File: config.mk
export PLATFORM = ihp-sg13g2
export DESIGN_NAME = ifetch_unit
export DESIGN_NICKNAME = d
export VERILOG_FILES = /design/src/rtl/ifetch_unit_pkg.sv /design/src/rtl/ifetch_fifo.sv /design/src/rtl/ifetch_unit.sv
export SDC_FILE = /design/constraint.sdc
export NUM_CORES = 1
export LEC_CHECK = 0
export BUFFER_PORTS_ARGS = -buffer_cell sg13g2_buf_4
export CORE_UTILIZATION = 35
export CTS_BUF_LIST = sg13g2_buf_4 sg13g2_buf_8
export DETAILED_ROUTE_END_ITERATION = 7
export PLACE_DENSITY = 0.52
export SKIP_LAST_GASP = 1
export SYNTH_ARGS = -nofsm -noshare
export SYNTH_HDL_FRONTEND = slang
export SYNTH_HIERARCHICAL = 1
export SYNTH_SLANG_ARGS = --single-unit
File: constraint.sdc
create_clock -name clk -period 3.05 [get_ports clk]
set_input_delay 0.61 -clock clk [delete_from_list [all_inputs] [get_ports clk]]
set_output_delay 0.61 -clock clk [all_outputs]
set_load 0.01 [all_outputs]
File: src/rtl/ifetch_unit_pkg.sv
// Shared types and constants for the instruction fetch unit.
package ifetch_unit_pkg;

    localparam int unsigned xlen        = 32;
    localparam int unsigned INSTR_BYTES = 4;

    typedef enum logic [1:0] {
        BOOT,
        FETCH,
        DRAIN
    } ifetch_state_e;

    typedef struct packed {
        logic [xlen-1:0] pc;
        logic [xlen-1:0] instr;
    } fetch_entry_t;

endpackage

File: src/rtl/ifetch_fifo.sv
// Synchronous FIFO of fetch entries toward decode; head is held in a register
// so a pushed entry is visible the cycle after it is written.
module ifetch_fifo
    import ifetch_unit_pkg::*;
#(
    parameter int unsigned DEPTH = 2
) (
    input  logic                   clk,
    input  logic                   rst,
    input  logic                   clear,
    input  logic                   push,
    input  fetch_entry_t           push_data,
    input  logic                   pop,
    output fetch_entry_t           head,
    output logic                   valid,
    output logic [$clog2(DEPTH):0] count
);

    localparam int unsigned PW = $clog2(DEPTH);
    localparam int unsigned CW = PW + 1;

    fetch_entry_t    mem [DEPTH];
    fetch_entry_t    head_reg;
    logic [PW-1:0]   rd_ptr_reg;
    logic [PW-1:0]   wr_ptr_reg;
    logic [PW-1:0]   rd_ptr_inc;
    logic [CW-1:0]   count_reg;

    assign rd_ptr_inc = rd_ptr_reg + PW'(1);

    always_ff @(posedge clk) begin
        if (push) begin
            mem[wr_ptr_reg] <= push_data;
        end
    end

    always_ff @(posedge clk) begin
        if (rst) begin
            rd_ptr_reg <= '0;
            wr_ptr_reg <= '0;
            count_reg  <= '0;
            head_reg   <= '0;
        end else if (clear) begin
            rd_ptr_reg <= '0;
            wr_ptr_reg <= '0;
            count_reg  <= '0;
        end else begin
            if (push) wr_ptr_reg <= wr_ptr_reg + PW'(1);
            if (pop)  rd_ptr_reg <= rd_ptr_inc;
            count_reg <= count_reg + CW'(push) - CW'(pop);
            // Next head comes from storage if it is already there, else from the incoming entry.
            if (pop && count_reg > CW'(1)) begin
                head_reg <= mem[rd_ptr_inc];
            end else if (push && (count_reg == '0 || pop)) begin
                head_reg <= push_data;
            end
        end
    end

    assign head  = head_reg;
    assign valid = (count_reg != '0);
    assign count = count_reg;

endmodule

File: src/rtl/ifetch_unit.sv
// Instruction fetch: issues in-order word requests, pairs responses with PCs,
// buffers them toward decode. IFETCH_PERF_CNT_EN adds fetched/discarded counters.
module ifetch_unit #(
    parameter int unsigned           xlen       = ifetch_unit_pkg::xlen,
    parameter logic [xlen-1:0]       RESET_PC   = 32'h0000_0000,
    parameter int unsigned           FIFO_DEPTH = 2
) (
    input  logic            clk,
    input  logic            rst,
    input  logic            redirect_valid,
    input  logic [xlen-1:0] redirect_target,
    input  logic            flush_if,
    output logic            imem_req_valid,
    input  logic            imem_req_ready,
    output logic [xlen-1:0] imem_req_addr,
    input  logic            imem_rsp_valid,
    input  logic [xlen-1:0] imem_rsp_data,
    output logic            dec_valid,
    input  logic            dec_ready,
    output logic [xlen-1:0] dec_pc,
    output logic [xlen-1:0] dec_instr
`ifdef IFETCH_PERF_CNT_EN
   ,output logic [31:0]     perf_fetched,
    output logic [31:0]     perf_discarded
`endif
);

    import ifetch_unit_pkg::fetch_entry_t;
    import ifetch_unit_pkg::ifetch_state_e;
    import ifetch_unit_pkg::INSTR_BYTES;
    import ifetch_unit_pkg::BOOT;
    import ifetch_unit_pkg::FETCH;
    import ifetch_unit_pkg::DRAIN;

    localparam int unsigned     CW      = $clog2(FIFO_DEPTH) + 1;
    localparam int unsigned     SW      = CW + 1;
    localparam logic [SW-1:0]   DEPTH_S = SW'(FIFO_DEPTH);
    localparam logic [xlen-1:0] STEP    = xlen'(INSTR_BYTES);

    ifetch_state_e   state_reg, state_next;
    logic [xlen-1:0] fetch_pc_reg, fetch_pc_next;
    logic [xlen-1:0] rsp_pc_reg, rsp_pc_next;
    logic [CW-1:0]   outstanding_reg, outstanding_next;
    logic [CW-1:0]   discard_cnt_reg, discard_cnt_next;
    logic            req_valid_reg, req_valid_next;
    logic [CW-1:0]   fifo_count, fifo_count_next;
    logic [xlen-1:0] new_pc;
    fetch_entry_t    fifo_head, push_entry;
    logic            fifo_valid, kill, req_fire, push, pop;

    assign kill       = redirect_valid | flush_if;
    assign req_fire   = req_valid_reg & imem_req_ready;
    assign push       = imem_rsp_valid & (state_reg != DRAIN) & ~kill;
    assign pop        = fifo_valid & dec_ready & ~kill;
    assign push_entry = '{pc: rsp_pc_reg, instr: imem_rsp_data};

    always_comb begin
        // Flush restarts at the oldest instruction not yet handed to decode.
        new_pc = redirect_valid ? (redirect_target & ~xlen'(3))
               : (fifo_valid ? fifo_head.pc : rsp_pc_reg);
        outstanding_next = outstanding_reg + CW'(req_fire) - CW'(imem_rsp_valid);
        fifo_count_next  = kill ? '0 : fifo_count + CW'(push) - CW'(pop);
        fetch_pc_next    = kill ? new_pc : (req_fire ? fetch_pc_reg + STEP : fetch_pc_reg);
        rsp_pc_next      = kill ? new_pc : (push ? rsp_pc_reg + STEP : rsp_pc_reg);
        state_next       = state_reg;
        discard_cnt_next = discard_cnt_reg;
        if (kill) begin
            discard_cnt_next = outstanding_next;
            state_next       = (outstanding_next != '0) ? DRAIN : FETCH;
        end else begin
            case (state_reg)
                DRAIN: begin
                    discard_cnt_next = discard_cnt_reg - CW'(imem_rsp_valid);
                    if (discard_cnt_next == '0) state_next = FETCH;
                end
                default: state_next = FETCH;
            endcase
        end
        // Credit rule: every request in flight is guaranteed a FIFO slot.
        req_valid_next = (state_next == FETCH)
                       && (({1'b0, outstanding_next} + {1'b0, fifo_count_next}) < DEPTH_S);
    end

    always_ff @(posedge clk) begin
        if (rst) begin
            state_reg       <= BOOT;
            fetch_pc_reg    <= RESET_PC;
            rsp_pc_reg      <= RESET_PC;
            outstanding_reg <= '0;
            discard_cnt_reg <= '0;
            req_valid_reg   <= 1'b0;
        end else begin
            state_reg       <= state_next;
            fetch_pc_reg    <= fetch_pc_next;
            rsp_pc_reg      <= rsp_pc_next;
            outstanding_reg <= outstanding_next;
            discard_cnt_reg <= discard_cnt_next;
            req_valid_reg   <= req_valid_next;
        end
    end

    ifetch_fifo #(
        .DEPTH(FIFO_DEPTH)
    ) u_fifo (
        .clk      (clk),
        .rst      (rst),
        .clear    (kill),
        .push     (push),
        .push_data(push_entry),
        .pop      (pop),
        .head     (fifo_head),
        .valid    (fifo_valid),
        .count    (fifo_count)
    );

    assign imem_req_valid = req_valid_reg;
    assign imem_req_addr  = fetch_pc_reg;
    assign dec_valid      = fifo_valid;
    assign dec_pc         = fifo_head.pc;
    assign dec_instr      = fifo_head.instr;

`ifdef IFETCH_PERF_CNT_EN
    logic [31:0] perf_fetched_reg, perf_discarded_reg;

    always_ff @(posedge clk) begin
        if (rst) begin
            perf_fetched_reg   <= '0;
            perf_discarded_reg <= '0;
        end else begin
            if (push && perf_fetched_reg != '1) begin
                perf_fetched_reg <= perf_fetched_reg + 32'd1;
            end
            if (imem_rsp_valid && !push && perf_discarded_reg != '1) begin
                perf_discarded_reg <= perf_discarded_reg + 32'd1;
            end
        end
    end

    assign perf_fetched   = perf_fetched_reg;
    assign perf_discarded = perf_discarded_reg;
`endif

endmodule

* Word-level counts from Yosys, hierarchy flattened *
Memory sizes are Yosys's and may differ from the RTL's.
Cells that the tools add are included.

operators by class
  equality and inequality tests = 3
  magnitude comparators = 2
  reduce and logical (&&, ||, !) cells = 14
  mux-type cells = 17
  $add $sub $neg = 10
  bitwise gates (word level) = 7

operators by type and width
  cell                     number
  $mux W32                 6
  $mux W64                 2
  $add A32 B3 Y32 const B  2
  $mux W2                  7
  $reduce_bool A2 Y1       6
  $sub A2 B1 Y2            3
  $and A1 B1 Y1            5
  $add A2 B1 Y2            2
  $logic_not A2 Y1         2
  $add A2 B2 Y3            1
  $logic_and A1 B1 Y1      3
  $lt A3 B2 Y1 const B     1
  $add A1 B1 Y1 const B    2
  $eq A2 B1 Y1 const B     1
  $eq A2 B2 Y1 const B     1
  $gt A2 B1 Y1 const B     1
  $mux W1                  2
  $ne A2 B2 Y1 const B     1
  $reduce_and A2 Y1        1
  $reduce_or A2 Y1         1
  $logic_or A1 B1 Y1       1
  $not A1 Y1               1
  $or A1 B1 Y1             1

storage, ports and cells
  RAM bits = 128
  register bits after elaboration = 139
  output and inout bits = 98
  memories = 1
  logic and storage cells = 65

memories
  memory      depth  width  rd ports  clocked after Yosys merged registers in  write ports  line               RTL
  u_fifo.mem  2      64     1         0                                        1            ifetch_fifo.sv:22  fetch_entry_t mem [DEPTH];

* Logic depth before layout (Yosys ltp) *
Gate-level depths: netlist of run 1.

  depth after elaboration = 9
  mapped depth = 13

* By module *
The synthesis of run 1 kept the hierarchy.

by module, submodules not included
  module       area each (um^2)  cells an instance  times used  sequential area each (um^2)
  ifetch_fifo  16540.0           648                1           9601.8
  ifetch_unit  9029.3            651                1           3380.2

* Worst setup path before layout of run 1 *
No wires, ideal clock.

  path kind = input -> register
  start = input redirect_valid
  end = register u_fifo.head_reg (netlist bit u_fifo/head[56])
  data required time = 2.931 ns
  slack = 1.042 ns
  arrival = 1.889 ns
  cell stages on the path = 13
  library setup time = 0.119 ns
  cell sequence = buf_1 nor2_1 buf_2 inv_1 buf_1 nor2_1 buf_8 nand2_1 buf_4 buf_8 mux2_1 and2_1 a21o_1

on the way
  longest elaborated chain between the ends = 7
  elaborated cells on any way between the ends = 10
  those cells by class = mux (1); bitwise (4); reduce/logical (5)

ends and longest elaborated chain
  element                       line               RTL
  start, declared               ifetch_unit.sv:10  input logic redirect_valid,
  $or A1 B1 Y1 (*)              ifetch_unit.sv:51  assign kill = redirect_valid | flush_if;
  named net kill                ifetch_unit.sv:49  logic fifo_valid, kill, req_fire, push, pop;
  $not A1 Y1 (no line) (*)      n/a
  $and A1 B1 Y1 (*)             ifetch_unit.sv:54  assign pop = fifo_valid & dec_ready & ~kill;
  named net pop                 ifetch_unit.sv:49
  $logic_or A1 B1 Y1            ifetch_fifo.sv:54  end else if (push && (count_reg == '0 || pop)) begin
  $logic_and A1 B1 Y1           ifetch_fifo.sv:54
  $reduce_bool A2 Y1 (no line)  n/a
  $reduce_and A2 Y1 (no line)   n/a
  end signal, assigned          ifetch_fifo.sv:53  head_reg <= mem[rd_ptr_inc];
  end signal, assigned          ifetch_fifo.sv:55  head_reg <= push_data;
  end, declared                 ifetch_fifo.sv:23  fetch_entry_t head_reg;

The timed path passes the listed nets; every way through them passes the cells marked *.
A chain may end at the register's enable or synchronous reset.

* Worst setup path in the final report of run 1 *
  start = input redirect_valid
  end = register u_fifo.head_reg (netlist bit u_fifo/head[10])

on the way
  longest elaborated chain between the ends = 7
  elaborated cells on any way between the ends = 10
  those cells by class = mux (1); bitwise (4); reduce/logical (5)

ends and longest elaborated chain
  element                       line
  $or A1 B1 Y1 (*)              ifetch_unit.sv:51
  $not A1 Y1 (no line) (*)      n/a
  $and A1 B1 Y1 (*)             ifetch_unit.sv:54
  named net pop                 ifetch_unit.sv:49
  $logic_or A1 B1 Y1            ifetch_fifo.sv:54
  $logic_and A1 B1 Y1           ifetch_fifo.sv:54
  $reduce_bool A2 Y1 (no line)  n/a
  $reduce_and A2 Y1 (no line)   n/a

Marks and branches as above.

==> metrics.txt, run 1 <==
status completed; most frequent cells after synthesis mux2_1 (281), dfrbpq_1 (265), a21o_1 (95); Max IR drop VDD 7.58 mV; RSZ-0062 raised after global routing no; DIE AREA 0.0932 sq mm; vias in the first global route 11400; synthesized instance count 1299; setup TNS 0 ns; Synth Register Bits 265; Finish-stage setup viols 0; final antenna diode count 0; Metal3 WL post-DR 26.0 mm; synth top area cells dfrbpq_1 (51%), mux2_1 (20%), a21o_1 (4.7%); Tcrit/Tclk final 0.764; area grow syn2layout 20.9%; Max Slew Vio Count 0; Wirelength per Cell 30.6 um; CP arrival 2.52 ns; num rows 71; post-synth cell types 34; Data required, critical path 3.24 ns; total grt overflow 0; DR WL Metal4 1.04 mm; cts bufs inserted 43; first drt pass iteration count 4; vias per inst 5.91; top cell type's share of synthesized area 0.508; Hold Startpoint imem_req_addr[12]$_SDFFE_PP0P_; total number of vias 10600; clk slew on worst S/H paths 0.03 ns; max_cap viols 0; hpwl dp 43.1 mm; cell with the most instances after synthesis mux2_1; post-route ant nets 0; Ys Warns 4; later-pin clock latency in the skew report 0.30 ns; final hold viol count 0; Mapped Area 0.0256 sq mm; first-pass GRT wire length 83.2 mm; Top-Level Pins 169; gr usage total 0.0770; pwr dens 252 mW/mm^2; syn avg cell area 19.7 sq um; TritonCTS clock tree done; CTS HTree Levels 3; leak pwr 2750 nW; fraction of synthesized cell area in xor and xnor cells 0.00738; critical path class input port to flip-flop; Resize count post-CTS 0; Max-slew headroom 0.741; clk root buf buf_8; clock sink count 265; Synth area leader dfrbpq_1; fin util 0.427; mux share of post-synthesis cell area 0.199; Setup crit end kind flip-flop; setup bufs post-CTS 0; CTS Hold Bufs 0; largest buffer count on any clock path 3; top layer in use Metal4; die height 305 um; Slew @ Worst Pin 0.650 ns; Core Region 0.0724 sq mm; total power 7.80 mW; simple-gate share of the synthesized area 0.111; Critical Path Start redirect_valid; FMAX 0.429 GHz; initial antenna violation count 0; gpl congestion 0.512; largest family of logic cells by synthesized area multiplexers; chip width 305 um; Largest register FFs 128; share of cells above drive strength 1 0.130; post-synthesis compound-gate area fraction 0.123; Metal2 Wirelength 28.1 mm; worst reg2reg path startpoint u_fifo/count[0]$_SDFF_PP0_; DR iter-0 viols 517; # Taps 0; drt drc 0; Layout Nets 1867; startpoint types input port; Most used DFF post-synth dfrbpq_1; crit-path max FO 8; post-synthesis sequential area ratio 0.508; total routed wirelength 55.1 mm; Setup Skew 0.00923 ns; largest net degree at the start of global routing 9; I/O Buffers 166; Initial Util 0.353; max-fanout violation count 0; Tmin final 2.33 ns; Hold Path Class flip-flop to flip-flop
[critical path, stage by stage]
cell	delay [ns]
buf_4	0.09
nor2_1	0.22
inv_1	0.19
nor2_1	0.25
nand2_1	0.40
buf_2	0.23
buf_1	0.18
mux2_1	0.16
and2_1	0.08
a21o_1	0.10
[through the flow]
stage	hold WS [ns]	std cells	setup WS, ns	cell area (sq um)
floorplan	0.299	1562	1.04	27500
global placement	0.301	1751	0.459	29700
global route	0.319	1802	0.565	30900
finish	0.307	1802	0.719	30900
CTS	0.309	1802	0.726	30900
detailed placement	0.302	1751	0.415	29700
[cell type report]
| type | count | area (sq um) |
|---|---|---|
| inverters | 45 | 247 |
| fillers | 4435 | 41500 |
| flip-flops and latches | 265 | 13000 |
| multi-input cells | 890 | 11300 |
| clock buffers | 49 | 1160 |
| tie cells | 265 | 1920 |
| repair buffers | 286 | 3310 |
| clock inverters | 2 | 23.6 |
[cell families after synthesis]
| family | count (synthesis) |
|---|---|
| DFF | 265 |
| muxes | 281 |
| and+or+nand+nor | 313 |
| buffers and inverters | 142 |
| xor gates and xnor gates | 13 |
| other | 2 |
| AOI/OAI and AO/OA | 283 |
[layer usage]
layer / vias to the layer above / GRT usage
Metal2: 4883 / 0.178
Metal1: 5613 / -
Metal4: 0 / 0.000502
Metal5: - / 0
Metal3: 147 / 0.133
[worst paths after layout]
check / end / slack (ns) / depth (start not counted)
worst max register to register: u_fifo/head[10]$_SDFFE_PP0P_ / 0.99 / 9
worst min register to register: imem_req_addr[12]$_SDFFE_PP0P_ / 0.31 / 2
worst max-delay path: u_fifo/head[10]$_SDFFE_PP0P_ / 0.72 / 10
worst min-delay path: imem_req_addr[12]$_SDFFE_PP0P_ / 0.31 / 2
[where the power goes]
group	switching, mW	total [mW]	internal [mW]
clock network	0.945	2.14	1.19
logic	0.275	0.549	0.274
registers	0.100	5.11	5.01
total	1.32	7.80	6.48
[placed cells by master (no fill, tap or decap), types with 2 or more instances in the layout]
| cell type | n |
|---|---|
| inv_1 | 45 |
| tiehi | 265 |
| nand3b_1 | 2 |
| nor3_1 | 20 |
| xnor2_1 | 12 |
| or2_2 | 2 |
| nand4_1 | 21 |
| buf_1 | 108 |
| nand2_1 | 60 |
| nor4_1 | 9 |
| a21oi_1 | 52 |
| dfrbpq_1 | 265 |
| buf_8 | 49 |
| buf_4 | 168 |
| a21o_1 | 95 |
| and3_1 | 5 |
| nor2_1 | 33 |
| nand3_1 | 36 |
| mux2_1 | 281 |
| or2_1 | 7 |
| o21ai_1 | 76 |
| buf_2 | 10 |
| nand2b_1 | 11 |
| and4_1 | 5 |
| nor2b_1 | 14 |
| nor4_2 | 2 |
| a22oi_1 | 27 |
| a221oi_1 | 32 |
| and2_1 | 81 |
| or4_1 | 4 |
Power figures use the tool's default switching activity.
==> run 2, diff against run 1 <==
--- a/config.mk
+++ b/config.mk
@@ -9,7 +9,7 @@
 export CORE_UTILIZATION = 35
 export CTS_BUF_LIST = sg13g2_buf_4 sg13g2_buf_8
 export DETAILED_ROUTE_END_ITERATION = 7
-export PLACE_DENSITY = 0.52
+export PLACE_DENSITY = 0.54
 export SKIP_LAST_GASP = 1
 export SYNTH_ARGS = -nofsm -noshare
 export SYNTH_HDL_FRONTEND = slang
==> constraint.sdc (replaced) <==
create_clock -name clk -period 2 [get_ports clk]
set_input_delay 0.4 -clock clk [delete_from_list [all_inputs] [get_ports clk]]
set_output_delay 0.4 -clock clk [all_outputs]
set_load 0.01 [all_outputs]
==> run 2 against run 1 <==
Effect of this change:
- register-to-register slack worse by 0.64 ns
- clock power is 52% higher
- design area is 1.7% higher
- utilization is 0.72 points higher
==> metrics.txt, run 2 (synthesis results as in run 1) <==
status completed (unchanged); FMAX 0.604 GHz; vias in the first global route 11700 (was 11400); Hold Path Class input port to flip-flop (was flip-flop to flip-flop); die height 305 um (unchanged); leak pwr 2740 nW (was 2750 nW); critical path class flip-flop to flip-flop (was input port to flip-flop); # Taps 0 (unchanged); total power 11.9 mW (was 7.80 mW); max-fanout violation count 0 (unchanged); total grt overflow 0 (unchanged); first drt pass iteration count 5 (was 4); CP arrival 1.84 ns (was 2.52 ns); pwr dens 379 mW/mm^2 (was 252 mW/mm^2); cts bufs inserted 43 (unchanged); vias per inst 5.82 (was 5.91); Max Slew Vio Count 0 (unchanged); Max IR drop VDD 6.16 mV (was 7.58 mV); Initial Util 0.353 (unchanged); largest buffer count on any clock path 3 (unchanged); Core Region 0.0724 sq mm (unchanged); CTS Hold Bufs 0 (unchanged); post-route cell area 0.0314 sq mm (was 0.0309 sq mm); later-pin clock latency in the skew report 0.30 ns (about the same); clk slew on worst S/H paths 0.03 ns (about the same); num rows 71 (unchanged); first-pass GRT wire length 84.1 mm (was 83.2 mm); DIE AREA 0.0932 sq mm (unchanged); Setup crit end kind flip-flop (unchanged); gr usage total 0.0776 (was 0.0770); Slew @ Worst Pin 0.435 ns (was 0.650 ns); Placed Cells 1785 (was 1751); r2r worst-path depth 9 (unchanged); I/O Buffers 166 (unchanged); Resize count post-CTS 0 (unchanged); total routed wirelength 55.3 mm (was 55.1 mm); Tcrit/Tclk final 0.827; setup bufs post-CTS 0 (unchanged); setup TNS 0 ns (unchanged); Largest register FFs 128 (unchanged); crit-path max FO 8 (unchanged); dpl cell area 0.0302 sq mm (was 0.0297 sq mm); total number of vias 10700 (was 10600); drt drc 0 (unchanged); CP bufs+invs 3 (was 4); Tmin final 1.65 ns; worst reg2reg path startpoint u_fifo/count[0]$_SDFF_PP0_ (unchanged); chip width 305 um (unchanged); Setup Skew 0.0135 ns (was 0.00923 ns); most frequent cells in the layout mux2_1 (281), dfrbpq_1 (265), tiehi (265) (unchanged); area grow syn2layout 22.9% (was 20.9%); Metal2 Wirelength 27.9 mm (was 28.1 mm); Data required, critical path 2.18 ns (was 3.24 ns); DR WL Metal4 1.03 mm (was 1.04 mm); gpl congestion 0.509 (was 0.512); Critical Path Start u_fifo/count[0]$_SDFF_PP0_ (was redirect_valid); Finish-stage setup viols 0 (unchanged); hpwl dp 43.3 mm (was 43.1 mm); dpl ws 0.179 ns (was 0.415 ns); CTS HTree Levels 3 (unchanged); final antenna diode count 0 (unchanged); post-route ant nets 0 (unchanged); Fillers 4328 (was 4435); RSZ-0062 raised after global routing no (unchanged); share of cells above drive strength 1 0.148 (was 0.130); commonest non-fill, non-tap cell in the layout mux2_1 (unchanged); CP max-delay cell dfrbpq_1 (was nand2_1); clk root buf buf_8 (unchanged); Critical Path Stages 9 (was 10); Worst Setup EP u_fifo/head[59]$_SDFFE_PP0P_ (was u_fifo/head[10]$_SDFFE_PP0P_); Wirelength per Cell 30.1 um (was 30.6 um); initial antenna violation count 0 (unchanged); cell family with most CP delay simple AND/OR/NAND/NOR gates (unchanged); Reg2Reg Setup Slack 0.35 ns (was 0.99 ns); Reg area 0.0130 sq mm (unchanged); DR iter-0 viols 601 (was 517); multi-input logic area 0.0113 sq mm (unchanged); final hold viol count 0 (unchanged); post-route insts no fill 1836 (was 1802); reg-to-reg endpoint u_fifo/head[59]$_SDFFE_PP0P_ (was u_fifo/head[10]$_SDFFE_PP0P_); max_cap viols 0 (unchanged); Max-slew headroom 0.826 (was 0.741); largest net degree at the start of global routing 9 (unchanged); Top-Level Pins 169 (unchanged); clock sink count 265 (unchanged); max incr delay on CP 0.26 ns (was 0.40 ns); startpoint types flip-flop (was input port); fin util 0.434 (was 0.427); Metal3 WL post-DR 26.3 mm (was 26.0 mm); setup ws final 0.345 ns (was 0.719 ns); Cell Chain, Critical Path or2_2, nand2_1, nor2_1, inv_1, a221oi_1, buf_8, buf_1, and2_1, a21o_1 (was buf_4, nor2_1, inv_1, nor2_1, nand2_1, buf_2, buf_1, mux2_1, and2_1, a21o_1); Layout Nets 1901 (was 1867); Hold Slack 0.253 ns (was 0.307 ns); TritonCTS clock tree done (unchanged)
-- run 2: power by group --
part,internal (mW),total [mW],switching (mW)
Sequential,7.65,7.80,0.150
Combinational,0.440,0.865,0.425
Clock,1.81,3.26,1.44
-- run 2: worst min-delay path by stage --
stage / startpoint / to / slack, ns / depth (start not counted)
final: rst / rsp_pc_reg[21]$_SDFFE_PP0P_ / 0.25 / 2
after detailed placement: rsp_pc_reg[8]$_SDFFE_PP0P_ / rsp_pc_reg[8]$_SDFFE_PP0P_ / 0.30 / 2
after floorplan: u_fifo/mem[1][0]$_DFFE_PP_ / u_fifo/mem[1][0]$_DFFE_PP_ / 0.30 / 1
after global placement: rsp_pc_reg[8]$_SDFFE_PP0P_ / rsp_pc_reg[8]$_SDFFE_PP0P_ / 0.30 / 2
after global routing: rst / rsp_pc_reg[21]$_SDFFE_PP0P_ / 0.21 / 2
after CTS: rst / rsp_pc_reg[21]$_SDFFE_PP0P_ / 0.22 / 2
-- run 2: layout make-up --
class,count,share of cell area
clock buffers,49,0.0368
clock inverters,2,0.000751
flip-flops and latches,265,0.413
tie cells,265,0.0612
multi-input cells,890,0.358
inverters,45,0.00785
repair buffers,320,0.122
-- run 2: metal layers --
| layer | vias up | share of wire | track usage |
|---|---|---|---|
| Metal5 | - | 0.000072 | 0 |
| Metal4 | 2 | 0.019 | 0.000365 |
| Metal3 | 164 | 0.48 | 0.137 |
| Metal2 | 4845 | 0.50 | 0.177 |
| Metal1 | 5678 | - | - |
-- run 2: worst register-to-register path, stage delays in order, from the launching register on --
cell      delay (ns)
dfrbpq_1        0.26
or2_2           0.20
nand2_1         0.16
nor2_1          0.13
inv_1           0.07
a221oi_1        0.20
buf_8           0.14
buf_1           0.18
and2_1          0.14
a21o_1          0.07
==> run 3, diff against run 2 <==
--- a/config.mk
+++ b/config.mk
@@ -5,11 +5,12 @@
 export SDC_FILE = /design/constraint.sdc
 export NUM_CORES = 1
 export LEC_CHECK = 0
+export ABC_AREA = 1
 export BUFFER_PORTS_ARGS = -buffer_cell sg13g2_buf_4
 export CORE_UTILIZATION = 35
 export CTS_BUF_LIST = sg13g2_buf_4 sg13g2_buf_8
 export DETAILED_ROUTE_END_ITERATION = 7
-export PLACE_DENSITY = 0.54
+export PLACE_DENSITY = 0.51
 export SKIP_LAST_GASP = 1
 export SYNTH_ARGS = -nofsm -noshare
 export SYNTH_HDL_FRONTEND = slang
==> constraint.sdc (replaced) <==
create_clock -name clk -period 1.55 [get_ports clk]
set_input_delay 0.31 -clock clk [delete_from_list [all_inputs] [get_ports clk]]
set_output_delay 0.31 -clock clk [all_outputs]
set_load 0.01 [all_outputs]
==> run 3 against run 2 <==
Effect of this change:
- the run now ends with negative setup slack unresolved
- synthesized cell count is 57% higher
- die area rose by 13%
- sequential share of layout area decreased by 6.2 points
- maximum frequency down 23%
- worst setup slack worse by 0.95 ns
- combinational power up 120%
- design area rose by 18%
- register-to-register slack got worse by 0.95 ns
- utilization up 1.1 points
- critical path type unchanged
==> metrics.txt, run 3 <==
initial antenna violation count 0 (unchanged); commonest non-fill, non-tap cell in the layout nand2_1 (was mux2_1); Most used DFF post-synth dfrbpq_1 (unchanged); dpl cell area 0.0352 sq mm (was 0.0302 sq mm); I/O Buffers 166 (unchanged); syn avg cell area 14.5 sq um (was 19.7 sq um); crit-path max FO 6 (was 8); post-route insts no fill 2754 (was 1836); Fillers 5275 (was 4328); max_cap viols 0 (unchanged); critical path class flip-flop to flip-flop (unchanged); most frequent cells after synthesis nand2_1 (276), dfrbpq_1 (265), nand2_2 (245) (was mux2_1 (281), dfrbpq_1 (265), a21o_1 (95)); Metal2 Wirelength 30.4 mm (was 27.9 mm); Initial Util 0.354 (was 0.353); Hold EP rsp_pc_reg[23]$_SDFFE_PP0P_ (was rsp_pc_reg[21]$_SDFFE_PP0P_); leak pwr 3070 nW (was 2740 nW); reg-to-reg endpoint rsp_pc_reg[29]$_SDFFE_PP0P_ (was u_fifo/head[59]$_SDFFE_PP0P_); total routed wirelength 59.7 mm (was 55.3 mm); clock sink count 265 (unchanged); Ys Warns 4 (unchanged); most frequent cells in the layout nand2_1 (271), tiehi (265), dfrbpq_1 (261) (was mux2_1 (281), dfrbpq_1 (265), tiehi (265)); Max Slew Vio Count 0 (unchanged); Max-slew headroom 0.906 (was 0.826); Tmin final 2.15 ns (was 1.65 ns); CP arrival 2.34 ns (was 1.84 ns); total grt overflow 0 (unchanged); Top-Level Pins 169 (unchanged); hold path cells 2 (unchanged); largest net degree at the start of global routing 9 (unchanged); Core Region 0.0832 sq mm (was 0.0724 sq mm); post-route cell area 0.0370 sq mm (was 0.0314 sq mm); share of cells above drive strength 1 0.305 (was 0.148); # Taps 0 (unchanged); drt drc 0 (unchanged); Placed Cells 2659 (was 1785); Hold Startpoint rst (unchanged); cell with the most instances after synthesis nand2_1 (was mux2_1); later-pin clock latency in the skew report 0.31 ns (was 0.30 ns); final antenna diode count 0 (unchanged); startpoint types flip-flop (unchanged); top cell type's share of synthesized area 0.441 (was 0.508); post-route ant nets 0 (unchanged); multi-input logic area 0.0133 sq mm (was 0.0113 sq mm); FMAX 0.464 GHz (was 0.604 GHz); DR WL Metal4 920 um (was 1.03 mm); clk root buf buf_8 (unchanged); Setup Skew 0.0130 ns (was 0.0135 ns); die height 325 um (was 305 um); largest buffer count on any clock path 3 (unchanged); Layout Nets 2818 (was 1901); Metal3 WL post-DR 28.4 mm (was 26.3 mm); Tcrit/Tclk final 1.39 (was 0.827); pwr dens 453 mW/mm^2 (was 379 mW/mm^2); Setup crit end kind flip-flop (unchanged); final hold viol count 0 (unchanged); total power 16.7 mW (was 11.9 mW); Hold Path Class input port to flip-flop (unchanged); Synth Register Bits 265 (unchanged); setup ws final -0.604 ns (was 0.345 ns); Max IR drop VDD 23.6 mV (was 6.16 mV); status complete, but fails checks (was completed); Finish-stage setup viols 32 (was 0); area grow syn2layout 25.6% (was 22.9%); Reg2Reg Setup Slack -0.60 ns (was 0.35 ns); post-synth cell types 30 (was 34); failing checks negative setup slack; first-pass GRT wire length 94.5 mm (was 84.1 mm); total number of vias 13800 (was 10700); vias in the first global route 14800 (was 11700); setup TNS -11.62 ns (was 0 ns); r2r worst-path depth 16 (was 9); gr usage total 0.0745 (was 0.0776); CTS Hold Bufs 0 (unchanged); synthesized instance count 2035 (was 1299); gpl congestion 0.510 (was 0.509); CTS HTree Levels 3 (unchanged); worst reg2reg path startpoint rsp_pc_reg[3]$_SDFFE_PP0P_ (was u_fifo/count[0]$_SDFF_PP0_); hpwl dp 47.4 mm (was 43.3 mm); vias per inst 5.00 (was 5.82); num rows 76 (was 71); synth top area cells dfrbpq_1 (44%), nand2_2 (9.1%), o21ai_1 (7.3%) (was dfrbpq_1 (51%), mux2_1 (20%), a21o_1 (4.7%)); TritonCTS clock tree done (unchanged); clk slew on worst S/H paths 0.04 ns (was 0.03 ns); first drt pass iteration count 4 (was 5); DIE AREA 0.106 sq mm (was 0.0932 sq mm); Slew @ Worst Pin 0.236 ns (was 0.435 ns); cts bufs inserted 43 (unchanged); DR iter-0 viols 496 (was 601); Largest register FFs 128 (unchanged); post-synthesis sequential area ratio 0.441 (was 0.508); RSZ-0062 raised after global routing yes (was no); chip width 325 um (was 305 um); Wirelength per Cell 21.7 um (was 30.1 um); Data required, critical path 1.73 ns (was 2.18 ns); max-fanout violation count 0 (unchanged); Reg area 0.0130 sq mm (about the same); Synth area leader dfrbpq_1 (unchanged); Mapped Area 0.0295 sq mm (was 0.0256 sq mm)
-- run 3: logic make-up (layout without fill, tap and decap cells) --
group,after synthesis,count (layout),share of synthesized area
simple gates,1007,1007,0.316
compound gates,391,391,0.124
buf+inv,363,819,0.115
flops,265,265,0.441
xor+xnor,7,7,0.00345
other cells,2,265,0.000493
-- run 3: layout make-up --
type / instances / share of cell area
Tie cell: 265 / 0.0520
Sequential cell: 265 / 0.351
Inverter: 242 / 0.0364
Multi-Input combinational cell: 1405 / 0.358
Clock buffer: 49 / 0.0312
Timing Repair Buffer: 525 / 0.170
Clock inverter: 3 / 0.000589
-- run 3: worst max-delay path: stages (launching register included) --
cell and delay (ns):
dfrbpq_2 0.19, nand2_2 0.06, nor3_2 0.10, nand4_1 0.16, nor3_2 0.14, nand4_1 0.11, buf_2 0.11, nor3_2 0.09
nand4_1 0.11, buf_2 0.12, nor3_2 0.09, nand4_1 0.17, nor3_2 0.21, nand2_2 0.13, o21ai_1 0.11, nand2_1 0.06
a21oi_1 0.06
-- run 3: report_power, final --
part	switching (mW)	internal, mW
Clock	1.89	2.34
Combinational	1.01	0.937
Sequential	0.267	10.3
-- run 3: worst max path at each step --
stage,start,to,cells after the start
global route,imem_req_addr[2]$_SDFFE_PP0P_,imem_req_addr[29]$_SDFFE_PP0P_,23
global placement,rsp_pc_reg[3]$_SDFFE_PP0P_,rsp_pc_reg[30]$_SDFFE_PP0P_,16
floorplan,imem_req_addr[3]$_SDFFE_PP0P_,imem_req_addr[31]$_SDFFE_PP0P_,22
CTS,rsp_pc_reg[3]$_SDFFE_PP0P_,rsp_pc_reg[29]$_SDFFE_PP0P_,16
finish,rsp_pc_reg[3]$_SDFFE_PP0P_,rsp_pc_reg[29]$_SDFFE_PP0P_,16
detailed placement,rsp_pc_reg[3]$_SDFFE_PP0P_,rsp_pc_reg[29]$_SDFFE_PP0P_,16
-- run 3: timing repair --
action / CTS / global route
endpoints found under the setup margin: 28 / 41
hold endpoints to repair: 0 / 0
resized for setup: 16 / 43
gates cloned: 0 / 0
pin swaps: 13 / 21
setup buffers: 73 / 14
-- run 3: per-layer routing --
layer	track usage	vias to the layer above	share of wire
Metal5	0	-	0
Metal4	0.00232	0	0.015
Metal2	0.168	5892	0.51
Metal3	0.131	142	0.48
Metal1	-	7743	-
-- run 3: stage by stage --
step,setup slack [ns],hold slack (ns),utilization
2_1_floorplan,-0.588,0.265,-
3_3_place_gp,-0.572,0.275,0.424
3_5_place_dp,-0.590,0.278,0.424
4_1_cts,-0.573,0.158,0.444
5_1_grt,-0.839,0.152,0.445
6_report,-0.604,0.188,0.445
